[src/rtl/count_cmd_sequencer_pkg.sv]
// count_seq_pkg: shared FSM state type, default width and reference shortest-path helper
package count_seq_pkg;
   localparam int DEF_WIDTH = 4;
   typedef enum logic [1:0] {IDLE, STEP, LOAD, CHECK} state_t;
   typedef struct packed {
      logic                 dir;
      logic [DEF_WIDTH-1:0] steps;
   } path_t;
   // Direction and step count from cur to tgt; a half-turn tie goes up.
   function automatic path_t shortest_path(input logic [DEF_WIDTH-1:0] cur, input logic [DEF_WIDTH-1:0] tgt);
      logic [DEF_WIDTH-1:0] diff;
      path_t p;
      diff = tgt - cur;
      p.dir = diff <= (DEF_WIDTH'(1) << (DEF_WIDTH-1));
      p.steps = p.dir ? diff : DEF_WIDTH'(0) - diff;
      return p;
   endfunction
endpackage

[src/rtl/count_cmd_sequencer_if.sv]
// count_cmd_sequencer_if: target handshake, counter drive and status bundle; slave = sequencer
interface count_cmd_sequencer_if #(parameter int WIDTH = 4);
   logic             tgt_valid;
   logic             tgt_ready;
   logic [WIDTH-1:0] tgt_value;
   logic             tgt_jump;
   logic             abort;
   logic             cnt_load;
   logic             cnt_up_down;
   logic [WIDTH-1:0] cnt_d_in;
   logic [WIDTH-1:0] cnt_d_out;
   logic             busy;
   logic             done;
   logic             err;
   logic             aborted;
   modport slave (
      input  tgt_valid, tgt_value, tgt_jump, abort, cnt_d_out,
      output tgt_ready, cnt_load, cnt_up_down, cnt_d_in, busy, done, err, aborted
   );
   modport master (
      output tgt_valid, tgt_value, tgt_jump, abort, cnt_d_out,
      input  tgt_ready, cnt_load, cnt_up_down, cnt_d_in, busy, done, err, aborted
   );
endinterface

[src/rtl/count_cmd_sequencer_path_calc.sv]
// count_path_calc: modular distance cur->tgt as zero flag, direction (1=up) and step count
module count_path_calc #(parameter int WIDTH = 4) (
   input  logic [WIDTH-1:0] cur,
   input  logic [WIDTH-1:0] tgt,
   output logic             zero,
   output logic             dir,
   output logic [WIDTH-1:0] steps
);
   localparam logic [WIDTH-1:0] HALF = WIDTH'(1) << (WIDTH-1);
   logic [WIDTH-1:0] diff;
   always_comb begin
      diff = tgt - cur;
      zero = diff == '0;
      dir = diff <= HALF;
      steps = dir ? diff : WIDTH'(0) - diff;
   end
endmodule

[src/rtl/count_cmd_sequencer.sv]
// count_cmd_sequencer: drives an up/down counter to a requested value by stepping or loading
// Ports: clk, rst (async high); bus (slave modport) carries target handshake, abort,
// counter load/up_down/d_in/d_out and busy/done/err/aborted status.
module count_cmd_sequencer
   import count_seq_pkg::*;
#(parameter int WIDTH = 4) (
   input logic                  clk,
   input logic                  rst,
   count_cmd_sequencer_if.slave bus
);
   state_t           state, nxt;
   logic [WIDTH-1:0] hold_q, tgt_q, steps_q, steps;
   logic             dir_q, dir, zero;
   count_path_calc #(.WIDTH(WIDTH)) u_calc (
      .cur(bus.cnt_d_out), .tgt(bus.tgt_value), .zero(zero), .dir(dir), .steps(steps)
   );
   wire accept = state == IDLE && bus.tgt_valid;
   wire stop = state == STEP && bus.abort;
   always_comb begin
      nxt = state;
      bus.cnt_load = 1'b1;
      bus.cnt_up_down = 1'b0;
      bus.cnt_d_in = hold_q;
      bus.tgt_ready = 1'b0;
      bus.done = 1'b0;
      bus.err = 1'b0;
      bus.aborted = 1'b0;
      case (state)
         IDLE: begin
            bus.tgt_ready = 1'b1;
            if (bus.tgt_valid) nxt = bus.tgt_jump ? LOAD : zero ? CHECK : STEP;
         end
         STEP: begin
            if (bus.abort) begin
               // freeze the counter where it stands
               bus.cnt_d_in = bus.cnt_d_out;
               bus.aborted = 1'b1;
               nxt = IDLE;
            end else begin
               bus.cnt_load = 1'b0;
               bus.cnt_up_down = dir_q;
               if (steps_q == WIDTH'(1)) nxt = CHECK;
            end
         end
         LOAD: begin
            bus.cnt_d_in = tgt_q;
            nxt = CHECK;
         end
         default: begin
            bus.cnt_d_in = tgt_q;
            bus.done = 1'b1;
            bus.err = bus.cnt_d_out != tgt_q;
            nxt = IDLE;
         end
      endcase
   end
   assign bus.busy = state != IDLE;
   always_ff @(posedge clk or posedge rst)
      if (rst) state <= IDLE;
      else state <= nxt;
   always_ff @(posedge clk or posedge rst)
      if (rst) begin
         hold_q <= '0;
         tgt_q <= '0;
         steps_q <= '0;
         dir_q <= 1'b0;
      end else begin
         if (accept) begin
            tgt_q <= bus.tgt_value;
            steps_q <= steps;
            dir_q <= dir;
         end
         if (state == STEP && !bus.abort) steps_q <= steps_q - WIDTH'(1);
         if (stop) hold_q <= bus.cnt_d_out;
         if (state == CHECK) hold_q <= tgt_q;
      end
endmodule
[src/flat_wrapper.sv]
// flat-port wrapper written by rule: the top's interface ports become plain ports
module count_cmd_sequencer_flat import count_seq_pkg::*;
#(parameter int WIDTH = 4)
  (clk, rst, bus_tgt_valid, bus_tgt_value, bus_tgt_jump, bus_abort, bus_cnt_d_out, bus_tgt_ready, bus_cnt_load, bus_cnt_up_down, bus_cnt_d_in, bus_busy, bus_done, bus_err, bus_aborted);
  count_cmd_sequencer_if #(.WIDTH(WIDTH)) bus_i ();
  input logic clk;
  input logic rst;
  input wire logic [$bits(bus_i.tgt_valid)-1:0] bus_tgt_valid;
  input wire logic [$bits(bus_i.tgt_value)-1:0] bus_tgt_value;
  input wire logic [$bits(bus_i.tgt_jump)-1:0] bus_tgt_jump;
  input wire logic [$bits(bus_i.abort)-1:0] bus_abort;
  input wire logic [$bits(bus_i.cnt_d_out)-1:0] bus_cnt_d_out;
  output wire logic [$bits(bus_i.tgt_ready)-1:0] bus_tgt_ready;
  output wire logic [$bits(bus_i.cnt_load)-1:0] bus_cnt_load;
  output wire logic [$bits(bus_i.cnt_up_down)-1:0] bus_cnt_up_down;
  output wire logic [$bits(bus_i.cnt_d_in)-1:0] bus_cnt_d_in;
  output wire logic [$bits(bus_i.busy)-1:0] bus_busy;
  output wire logic [$bits(bus_i.done)-1:0] bus_done;
  output wire logic [$bits(bus_i.err)-1:0] bus_err;
  output wire logic [$bits(bus_i.aborted)-1:0] bus_aborted;
  assign bus_i.tgt_valid = bus_tgt_valid;
  assign bus_i.tgt_value = bus_tgt_value;
  assign bus_i.tgt_jump = bus_tgt_jump;
  assign bus_i.abort = bus_abort;
  assign bus_i.cnt_d_out = bus_cnt_d_out;
  assign bus_tgt_ready = bus_i.tgt_ready;
  assign bus_cnt_load = bus_i.cnt_load;
  assign bus_cnt_up_down = bus_i.cnt_up_down;
  assign bus_cnt_d_in = bus_i.cnt_d_in;
  assign bus_busy = bus_i.busy;
  assign bus_done = bus_i.done;
  assign bus_err = bus_i.err;
  assign bus_aborted = bus_i.aborted;
  count_cmd_sequencer #(.WIDTH(WIDTH)) u_core (.clk(clk), .rst(rst), .bus(bus_i));
endmodule
[config.mk]
export PLATFORM = asap7
export DESIGN_NAME = count_cmd_sequencer_flat
export DESIGN_NICKNAME = d
export VERILOG_FILES = /design/src/rtl/count_cmd_sequencer_pkg.sv /design/src/rtl/count_cmd_sequencer_if.sv /design/src/rtl/count_cmd_sequencer_path_calc.sv /design/src/rtl/count_cmd_sequencer.sv /design/src/flat_wrapper.sv
export SDC_FILE = /design/constraint.sdc
export NUM_CORES = 1
export LEC_CHECK = 0
export BUFFER_PORTS_ARGS = -buffer_cell BUFx2_ASAP7_75t_R
export CAP_MARGIN = 30
export CORE_MARGIN = 2
export CORE_UTILIZATION = 50
export CORNER = TC
export CTS_BUF_LIST = BUFx4_ASAP7_75t_R
export DETAILED_ROUTE_END_ITERATION = 8
export PLACE_DENSITY = 0.85
export REMOVE_ABC_BUFFERS = 1
export SYNTH_ARGS = -nofsm -noshare
export SYNTH_HDL_FRONTEND = slang
export SYNTH_SLANG_ARGS = --single-unit
[constraint.sdc]
# times in ps, capacitances in fF
create_clock -name clk -period 280 [get_ports clk]
set_input_delay 28 -clock clk [delete_from_list [all_inputs] [get_ports clk]]
set_output_delay 28 -clock clk [all_outputs]
set_load 1 [all_outputs]
==> results of run 1 <==
==> sequential cells by signal, indices dropped and copies added, names as in the netlist <==
name and cells:
u_core.steps_q 4, u_core.hold_q 4, u_core.tgt_q 4, u_core.dir_q 1, u_core.state 2
==> report_power, final <==
| part | internal (uW) | total [uW] | switching (uW) |
|---|---|---|---|
| Sequential | 110 | 142 | 32.0 |
| Clock | 25.6 | 44.7 | 19.1 |
| Combinational | 144 | 264 | 120 |
| Total | 280 | 451 | 171 |
==> routing by layer <==
layer	track usage	vias up	part of all wire
M4	0.0102	20	0.091
M5	0.0175	0	0.042
M7	0	-	0
M1	-	498	-
M2	0.0927	703	0.34
M6	0	0	0
M3	0.0983	92	0.52
==> cell usage in the layout (no fill, tap or decap), types with 2 or more instances in the layout <==
master / count
INVx1: 16
XNOR2x1: 2
XNOR2x2: 10
AND3x1: 3
BUFx3: 6
OR2x2: 2
AOI21x1: 4
AO21x1: 2
OR3x1: 6
OA21x2: 7
DFFASRHQNx1: 15
AND2x2: 8
AND5x1: 3
OA211x2: 7
NAND2x1: 11
BUFx2: 22
OAI21x1: 2
AO221x1: 4
TIEHIx1: 15
NOR2x1: 7
INVx2: 2
BUFx4: 4
==> what timing repair did <==
item / in CTS / in global routing
setup endpoints to repair: 2 / 3
hold buffers: 0 / 0
resized for setup: 1 / 2
==> path summary, 6_finish.rpt <==
kind / end / slack, ps / cells past startpoint
worst max-delay path: bus_cnt_d_in[2] / 7 / 5
worst min-delay path: u_core.state[0] / 5 / 2
worst max register to register: u_core.state[1] / 27 / 6
worst min register to register: u_core.dir_q / 73 / 2
max in group asynchronous: u_core.hold_q[2] / 248 / 2
min in group clk: u_core.tgt_q[3] / 5 / 2
==> critical path: stages, from the launching register on <==
cell and delay [ps]:
DFFASRHQNx1 67, BUFx3 29, OR3x1 29, OA211x2 36, AOI21x1 14, BUFx3 20
==> metrics by stage <==
stage / hold slack, ps / setup slack (ps)
floorplan: 37.5 / 21.7
global placement: 58.9 / 13.6
detailed placement: 59.8 / 4.78
CTS: 5.15 / 5.05
global route: 4.14 / -0.159
finish: 5.04 / 7.20
==> logic make-up (layout without fill, tap and decap cells) <==
kind of cell    count (synthesis)  after routing
compound gates                 30             30
xor+xnor                       12             12
fa+ha+maj                       1              1
buf+inv                        23             51
other cells                     1             15
simple gates                   46             46
flops                          15             15
==> cell type report <==
| cell class | count | area, um^2 |
|---|---|---|
| multi-input combinational | 89 | 10.4 |
| clock buffer | 4 | 0.408 |
| inverter | 19 | 0.904 |
| timing repair buffer | 28 | 2.13 |
| sequential | 15 | 5.69 |
| tie | 15 | 0.656 |
| tap | 42 | 1.22 |
| fill | 173 | 11.4 |
==> metrics, run 1 <==
outcome finished, final reports clean; number of optimization iterations in the first detailed-route pass 3; leading area contributor after synthesis DFFASRHQNx1; post-synth cell types 32; Syn-to-layout area delta 23.9%; remaining antenna violation count 0; unrepaired setup endpoints after global routing yes; number of port buffers 23; ratio of cells with drive above 1 in the final layout 0.441; critical path type flip-flop to primary output; first-pass GRT wire length 580 um; actual transition at the worst max-transition pin 128 ps; worst slew margin relative to its limit 0.599; max-slew violation count 0; instance area after placement 20.9 um^2; Final HPWL DP 302 um; Fin Clk Skew 2.17 ps; number of endpoints with negative hold slack in the final report 0; startpoint of the worst register-to-register path u_core.state[0]; Syn Inst Count 128; portion of the post-synthesis area used by sequential elements 0.330; Commonest cells post-synth 17 x INVx1, 15 x DFFASRHQNx1, 11 x NAND2x1; highest fanout seen on the critical path 5; ys async rst share 1.00; Achievable Freq 3.67 GHz; clock tree from TritonCTS built; Data arrival, critical path 245 ps; final period utilization 0.974; global-route total usage across every layer 0.0453; total power draw 451 uW; Hold WC Path Type primary input to async pin; total via count after detailed routing 1313; final core area utilization 0.652; number of storage elements in the synthesis netlist 15; antenna cells 0; clock latency at the later pin of the worst-skew pair 49 ps; Synth Warn # 1; CTS Sinks 15; initial drt markers 27; final std cells w/o fill 212; root buffer cell BUFx4; Initial Utilization 0.526; post-detailed-route wirelength per cell 1.67 um; capturing element type of the critical path primary output; Post-synth top flop DFFASRHQNx1; core area 32.8 um^2; post-synthesis share of cell area spent on xor and xnor gates 0.113; total global routing overflow 0; Placed Instances 208; largest family of logic cells by synthesized area simple AND/OR/NAND/NOR gates; power per unit of standard cell area 21100 mW/mm^2; Max rail drop VDD 12300 uV; synthesized-area fraction occupied by adder cells 0.0118; vias in the first global route 1207; Total Wirelength 353 um; Min Clock Period, post-route 273 ps; clock edge transition at the registers on the reported setup and hold paths 18 ps; Final Setup Violations 0; height of the chip 9.87 um; startpoint class of the critical path flip-flop; nets@finish 185; DRC violation count after routing 0; Die Width 9.87 um; post-synthesis instance area 17.2 um^2; boundary pin count 24; largest net degree at the start of global routing 16; leakage power of the design 0.0138 uW; final design instance area without fill 21.4 um^2; number of vias per cell after detailed routing 6.19; maximum level of the CTS H-tree 1; Post-Synthesis Mean Instance Area 0.135 um^2; final weighted congestion in routability-driven placement 0.475; most instantiated library cell after synthesis INVx1; synthesized-area fraction occupied by ao, oa, aoi and oai cells 0.223; final total negative setup slack 0 ps; synthesized-area fraction occupied by and/or/nand/nor cells 0.249; max-cap violation count 0; endpoint required time on the critical path 252 ps; die area 97.5 um^2; origin of the worst setup path u_core.state[0]; number of buffers inserted during clock tree synthesis 3; detailed-routed wire length on M4 32 um; dominant cells by area after synthesis DFFASRHQNx1 33%, XNOR2x2 9.3%, NAND2x1 5.6%; M2 wire length 121 um; M3 layer wire length in the routed design 184 um; CTS Buffer Depth 2; Post-CTS Repair Setup Buffers 0; proportion of netlist area held by the largest area contributor 0.330; row count 21
Note: power is estimated with default switching activity, not from simulation.
==> run 2, diff against run 1 <==
--- a/config.mk
+++ b/config.mk
@@ -5,6 +5,7 @@
 export SDC_FILE = /design/constraint.sdc
 export NUM_CORES = 1
 export LEC_CHECK = 0
+export ABC_AREA = 1
 export BUFFER_PORTS_ARGS = -buffer_cell BUFx2_ASAP7_75t_R
 export CAP_MARGIN = 30
 export CORE_MARGIN = 2
@@ -12,7 +13,7 @@
 export CORNER = TC
 export CTS_BUF_LIST = BUFx4_ASAP7_75t_R
 export DETAILED_ROUTE_END_ITERATION = 8
-export PLACE_DENSITY = 0.85
+export PLACE_DENSITY = 0.84
 export REMOVE_ABC_BUFFERS = 1
 export SYNTH_ARGS = -nofsm -noshare
 export SYNTH_HDL_FRONTEND = slang
==> metrics, run 2 <==
outcome finished, final reports clean; die area 106 um^2 (+8.9%); post-synthesis instance area 19.9 um^2 (+15%); portion of total power attributed to sequential cells 0.300 (-0.016); Hold WC Path Type primary input to flip-flop; number of buffers inserted during clock tree synthesis 3 (unchanged); fill count 206 (+19%); total global routing overflow 0 (unchanged); M2 wire length 135 um (+12%); first-pass GRT wire length 575 um (-0.86%); number of optimization iterations in the first detailed-route pass 4 (+1); vias in the first global route 1310 (+8.5%); ys async rst share 1.00 (unchanged); Post-synth top flop DFFASRHQNx1; Commonest cells post-synth 30 x INVx1, 15 x DFFASRHQNx1, 14 x NOR2x1; cell count of the worst reg-to-reg path 4 (-2); CTS Buffer Depth 2 (unchanged); Worst Hold Path EP u_core.tgt_q[3]; most common cell after layout, fill and taps aside INVx1; worst slew margin relative to its limit 0.604 (+0.00545); maximum level of the CTS H-tree 1 (unchanged); dominant cells by area after synthesis DFFASRHQNx1 29%, INVx1 6.6%, OAI21x1 6.5%; Sequential cell area 5.69 um^2 (unchanged); area of the multi-input gates 11.7 um^2 (+13%); final period utilization 0.974 (about the same); height of the chip 10.3 um (+4.4%); post-synth cell types 31 (-3.1%); initial drt markers 23 (-15%); endpoint required time on the critical path 252 ps (about the same); registers with the highest flip-flop counts u_core.hold_q (4), u_core.steps_q (4), u_core.tgt_q (4); core area 36.9 um^2 (+13%); root buffer cell BUFx4; Post-Place Setup Slack 38.1 ps (+33.3 ps); detailed-routed wire length on M4 27 um (-16%); Syn-to-layout area delta 19.1%; Fin Clk Skew 2.87 ps (+0.694 ps); Syn Inst Count 161 (+26%); clock latency at the later pin of the worst-skew pair 50 ps (about the same); M3 layer wire length in the routed design 165 um (-10%); reg2reg end u_core.steps_q[1]; max-cap violation count 0 (unchanged); Final Setup Violations 0 (unchanged); Max rail drop VDD 6540 uV (-47%); instance area after placement 22.9 um^2 (+9.6%); Achievable Freq 3.67 GHz (about the same); Placed Instances 239 (+15%); startpoint of the worst hold path bus_tgt_value[3]; leading cell types in the layout, fill and taps excluded 30 x INVx1, 23 x BUFx2, 15 x DFFASRHQNx1, 15 x TIEHIx1, 13 x NOR2x1; cell count of the worst hold path 2; switching portion of total power 0.414 (+0.0347); total via count after detailed routing 1399 (+6.5%); proportion of netlist area held by the largest area contributor 0.286 (-0.0435); total power draw 453 uW (+0.50%); internal power of the cells 265 uW (-5.1%); CTS Sinks 15 (unchanged); number of endpoints with negative hold slack in the final report 0 (unchanged); clock edge transition at the registers on the reported setup and hold paths 20 ps (about the same); portion of the post-synthesis area used by sequential elements 0.286 (-0.0435); combinational share of power 0.609 (+0.024); most instantiated library cell after synthesis INVx1; final std cells w/o fill 245 (+16%); actual transition at the worst max-transition pin 127 ps (-1.75 ps); nets@finish 216 (+17%); row count 22 (+4.8%); global-route total usage across every layer 0.0405 (-0.00481); Total Wirelength 347 um (-1.7%); Synth Warn # 1 (unchanged); number of storage elements in the synthesis netlist 15 (unchanged); remaining antenna violation count 0 (unchanged); register-to-register path setup slack 55 ps (+28 ps); capturing element type of the critical path primary output; number of vias per cell after detailed routing 5.71 (-7.8%); cts hold-fix bufs 0 (unchanged); boundary pin count 24 (unchanged); final weighted congestion in routability-driven placement 0.535 (+13%); Min Clock Period, post-route 273 ps (-0.154 ps); largest net degree at the start of global routing 16 (unchanged); max-slew violation count 0 (unchanged); leakage power of the design 0.0156 uW (+13%); ratio of cells with drive above 1 in the final layout 0.338 (-0.103); hold_ws 0.386 ps (-4.65 ps); Data arrival, critical path 245 ps (about the same); Initial Utilization 0.539 (+0.0123); power per unit of standard cell area 19100 mW/mm^2 (-9.2%); antenna cells 0 (unchanged); Post-Synthesis Mean Instance Area 0.123 um^2 (-8.4%); leading area contributor after synthesis DFFASRHQNx1; critical path type flip-flop to primary output; Final HPWL DP 295 um (-2.3%); highest fanout seen on the critical path 6 (+1); Die Width 10.3 um (+4.4%); startpoint class of the critical path flip-flop; final design instance area without fill 23.7 um^2 (+11%); startpoint of the worst register-to-register path u_core.state[1]; number of port buffers 23 (unchanged); post-detailed-route wirelength per cell 1.42 um (-15%); DRC violation count after routing 0 (unchanged); post-route worst setup slack 7.36 ps (+0.154 ps); clock tree from TritonCTS built; relative contribution of the clock network to total power 0.091 (-0.008); switching component of the power 188 uW (+9.7%)
## run 2: what timing repair did
action,4_1_cts,5_1_grt
resized for setup,1,3
setup buffers,2,0
hold endpoints to repair,0,0
pin swaps,0,1
endpoints found under the setup margin,5,5
gates cloned,0,0
## run 2: how the worst max path moves through the flow
stage	endpoint	cells after the start	slack (ps)	start
final	bus_cnt_d_in[1]	5	7	u_core.state[1]
after global routing	bus_cnt_d_in[1]	5	-0.5	u_core.state[1]
after CTS	bus_cnt_d_in[1]	6	0.3	u_core.state[0]
after detailed placement	u_core.steps_q[3]	6	38	u_core.state[0]
after global placement	u_core.steps_q[3]	6	40	u_core.state[0]
after floorplan	u_core.steps_q[1]	4	8	u_core.state[0]
## run 2: kinds of logic (layout without fill, tap and decap cells)
| logic type | Yosys count | after routing | share of synthesized area |
|---|---|---|---|
| AO/OA/AOI/OAI | 44 | 44 | 0.255 |
| XOR/XNOR | 11 | 11 | 0.0895 |
| adder cells (fa/ha/maj) | 1 | 1 | 0.0103 |
| buffers and inverters | 43 | 69 | 0.134 |
| flip-flops | 15 | 15 | 0.286 |
| other | 1 | 15 | 0.00220 |
| AND/OR/NAND/NOR | 46 | 46 | 0.222 |
## run 2: per-stage QoR
step                TNS [ps]  utilization
global route          -0.662        0.642
detailed placement         0        0.621
floorplan                  0            -
global placement           0        0.621
CTS                        0        0.636
finish                     0        0.642
## run 2: layer usage
metal	share of wire	up-vias	track usage
M2	0.39	743	0.0891
M5	0.049	0	0.0210
M7	0	-	0
M1	-	572	-
M4	0.078	13	0.00669
M3	0.48	71	0.0795
M6	0	0	0
## run 2: area by class of cell
cell class                      instances  area share
Clock buffer                            3      0.0129
Tap cell                               44      0.0542
Clock inverter                          1     0.00246
Sequential cell                        15       0.240
Inverter                               36      0.0746
Multi-Input combinational cell        102       0.495
Timing Repair Buffer                   29      0.0930
Tie cell                               15      0.0277
## run 2: critical path, cell delays in order (launching register included)
cell,delay [ps]
DFFASRHQNx1,79
AND2x2,36
INVx1,17
NAND2x2,13
AO221x1,29
BUFx2,20
## run 2: power by group through the flow
stage | combinational (uW) | sequential, uW | clock, uW
2_1_floorplan | 202 | 138 | 0
3_3_place_gp | 260 | 140 | 0
3_5_place_dp | 262 | 140 | 0
4_1_cts | 272 | 136 | 41.6
5_1_grt | 292 | 138 | 43.4
6_report | 276 | 136 | 41.3
==> run 3, diff against run 2 <==
--- a/config.mk
+++ b/config.mk
@@ -8,7 +8,6 @@
 export ABC_AREA = 1
 export BUFFER_PORTS_ARGS = -buffer_cell BUFx2_ASAP7_75t_R
 export CAP_MARGIN = 30
-export CORE_MARGIN = 2
 export CORE_UTILIZATION = 50
 export CORNER = TC
 export CTS_BUF_LIST = BUFx4_ASAP7_75t_R
@@ -17,4 +16,6 @@
 export REMOVE_ABC_BUFFERS = 1
 export SYNTH_ARGS = -nofsm -noshare
 export SYNTH_HDL_FRONTEND = slang
+export SYNTH_HIERARCHICAL = 1
+export SYNTH_MINIMUM_KEEP_SIZE = 0
 export SYNTH_SLANG_ARGS = --single-unit
==> metrics, run 3 <==
outcome finished, final reports clean; Final Setup Violations 0 (unchanged); fill count 234 (+14%); post-synth cell types 35 (+13%); max-slew violation count 0 (unchanged); post-synthesis instance area 20.9 um^2 (+5.0%); Post-synth top flop DFFASRHQNx1; leading cell types in the layout, fill and taps excluded 27 x NAND2x1, 24 x BUFx2, 21 x INVx1, 19 x NOR2x1; Total Wirelength 339 um (-2.3%); post-detailed-route wirelength per cell 1.36 um (-4.3%); most common cell after layout, fill and taps aside NAND2x1; endpoint required time on the critical path 252 ps (about the same); M2 wire length 113 um (-16%); Critical Path Max Stage Delay 81 ps (+2 ps); registers with the highest flip-flop counts u_core/hold_q (4), u_core/steps_q (4), u_core/tgt_q (4); reg2reg end u_core/steps_q[1]; Max rail drop VDD 5870 uV (-10%); number of optimization iterations in the first detailed-route pass 2 (-2); startpoint class of the critical path flip-flop; ratio of cells with drive above 1 in the final layout 0.333 (-0.00498); antenna cells 0 (unchanged); Worst Hold Path EP u_core/tgt_q[0]; Data arrival, critical path 244 ps (about the same); cell count of the worst reg-to-reg path 5 (+1); vias in the first global route 1417 (+8.2%); crit-path leading delay family flip-flops; Syn-to-layout area delta 19.6%; Sequential cell area 5.69 um^2 (unchanged); worst slew margin relative to its limit 0.583 (-0.0208); critical path type flip-flop to primary output; height of the chip 8.46 um (-18%); Commonest cells post-synth 27 x NAND2x1, 21 x INVx1, 20 x NOR2x1; proportion of netlist area held by the largest area contributor 0.273 (-0.0136); Initial Utilization 0.523 (-0.0159); root buffer cell BUFx4; leakage power of the design 0.0164 uW (+5.4%); area of the multi-input gates 13.2 um^2 (+13%); actual transition at the worst max-transition pin 133 ps (+6.66 ps); detailed-routed wire length on M4 27 um (unchanged); number of vias per cell after detailed routing 5.68 (-0.46%); final weighted congestion in routability-driven placement 0.474 (-11%); cell count of the worst hold path 2 (unchanged); leading area contributor after synthesis DFFASRHQNx1; initial drt markers 24 (+4.3%); Post-Synthesis Mean Instance Area 0.130 um^2 (+5.0%); number of endpoints with negative hold slack in the final report 0 (unchanged); Final HPWL DP 280 um (-5.2%); Min Clock Period, post-route 272 ps (-0.460 ps); cell at the slowest stage of the critical path DFFASRHQNx1; highest fanout seen on the critical path 5 (-1); Fin Clk Skew 2.24 ps (-0.632 ps); dominant cells by area after synthesis DFFASRHQNx1 27%, NAND2x1 11%, NOR2x1 8.4%; final total negative setup slack 0 ps (unchanged); total global routing overflow 0 (unchanged); portion of the post-synthesis area used by sequential elements 0.273 (-0.0136); clock latency at the later pin of the worst-skew pair 50 ps (about the same); boundary pin count 24 (unchanged); number of buffers inserted during clock tree synthesis 3 (unchanged); Synth Warn # 34 (+33); unrepaired setup endpoints after global routing no; number of storage elements in the synthesis netlist 15 (unchanged); number of port buffers 23 (unchanged); first-pass GRT wire length 599 um (+4.2%); CTS Buffer Depth 2 (unchanged); buffering stage count on the worst path with inverters included 2 (unchanged); nets@finish 219 (+1.4%); final design instance area without fill 25.0 um^2 (+5.5%); instance area after placement 23.9 um^2 (+4.3%); clock edge transition at the registers on the reported setup and hold paths 20 ps (about the same); CP cell instances BUFx3 > AND3x4 > NAND2x1 > NAND2x1 > BUFx2; Achievable Freq 3.67 GHz (+0.17%); remaining antenna violation count 0 (unchanged); M3 layer wire length in the routed design 176 um (+6.7%); core area 39.9 um^2 (+8.2%); Die Width 8.46 um (-18%); Hold WC Path Type primary input to flip-flop; Syn Inst Count 161 (unchanged); CTS Sinks 15 (unchanged); startpoint of the worst register-to-register path u_core/state[0]; die area 71.6 um^2 (-33%); most numerous cell on the critical path NAND2x1; capturing element type of the critical path primary output; ys async rst share 1.00 (unchanged); DRC violation count after routing 0 (unchanged); max-cap violation count 0 (unchanged); startpoint of the worst hold path bus_tgt_value[0]; maximum level of the CTS H-tree 1 (unchanged); row count 23 (+4.5%); power per unit of standard cell area 21000 mW/mm^2 (+9.6%); most instantiated library cell after synthesis NAND2x1; largest net degree at the start of global routing 16 (unchanged); register-to-register path setup slack 68 ps (+14 ps); global-route total usage across every layer 0.0668 (+0.0263); total via count after detailed routing 1421 (+1.6%); final period utilization 0.972 (-0.00164); clock tree from TritonCTS built
==> run 3: cell types whose count changed after synthesis, sizes merged, moves of 4 or more <==
| cell | before | now |
|---|---|---|
| NOR2 | 17 | 22 |
| AND2 | 8 | 3 |
| NAND3 | 2 | 8 |
| AOI21 | 10 | 6 |
| INV | 36 | 25 |
| NAND2 | 12 | 29 |
| AO221 | 8 | 0 |
==> run 3: stage by stage <==
step	cells	utilization	setup slack, ps	hold slack [ps]	power (uW)
floorplan	170	-	42.2	35.9	401
global placement	241	0.598	14.7	54.8	459
detailed placement	241	0.598	8.58	55.4	462
CTS	248	0.616	0.582	0.562	513
global route	250	0.626	0.675	0.107	547
finish	250	0.626	7.82	1.27	524
==> run 3: area by class of cell <==
class / instances / area share
Tap cell: 46 / 0.0537
Clock inverter: 1 / 0.00234
Sequential cell: 15 / 0.228
Clock buffer: 3 / 0.0123
Multi-Input combinational cell: 115 / 0.530
Timing Repair Buffer: 30 / 0.0958
Tie cell: 15 / 0.0263
Inverter: 25 / 0.0514
==> run 3: what timing repair did <==
action / in CTS / in global routing
setup buffers: 2 / 2
endpoints found under the hold margin: 1 / 0
gates cloned: 0 / 0
resized for setup: 2 / 2
setup endpoints to repair: 5 / 5
hold buffers: 1 / 0
==> run 3: worst reg2reg max path, delay by kind of cell, from the launching register on <==
| kind | cells | stage delay [ps] |
|---|---|---|
| flops | 1 | 86 |
| compound gates | 1 | 18 |
| simple gates | 3 | 58 |
| buf+inv | 1 | 35 |
==> run 3: how the worst max path moves through the flow <==
stage / from / to / slack, ps / cells past startpoint
finish: u_core/state[1] / bus_cnt_d_in[2] / 8 / 5
global route: u_core/state[1] / bus_cnt_d_in[0] / 0.7 / 5
CTS: u_core/state[0] / bus_cnt_d_in[0] / 0.6 / 5
detailed placement: bus_tgt_value[0] / u_core/state[1] / 9 / 11
global placement: bus_tgt_value[0] / u_core/state[1] / 15 / 11
floorplan: bus_tgt_value[0] / u_core/state[1] / 42 / 10
==> run 3: report_power, final <==
group	leakage [uW]	internal (uW)	total [uW]	switching [uW]
registers	0.00257	107	149	41.4
clock network	0.000409	20.3	42.1	21.8
logic	0.0134	162	333	171
total	0.0164	290	524	234
==> run 3: metal layers <==
layer  vias to the layer above  GRT usage  share of wire
M6                           0          0              0
M5                           0     0.0347          0.065
M3                          74      0.142           0.52
M1                         562          -              -
M7                           -          0              0
M2                         764      0.140           0.33
M4                          21    0.00840          0.080
==> run 3: cells by family after synthesis <==
kind of cell    share of synthesized area
simple gates                        0.359
compound gates                      0.155
buf+inv                            0.0992
flops                               0.273
xor+xnor                            0.102
fa+ha+maj                         0.00978
other cells                       0.00210
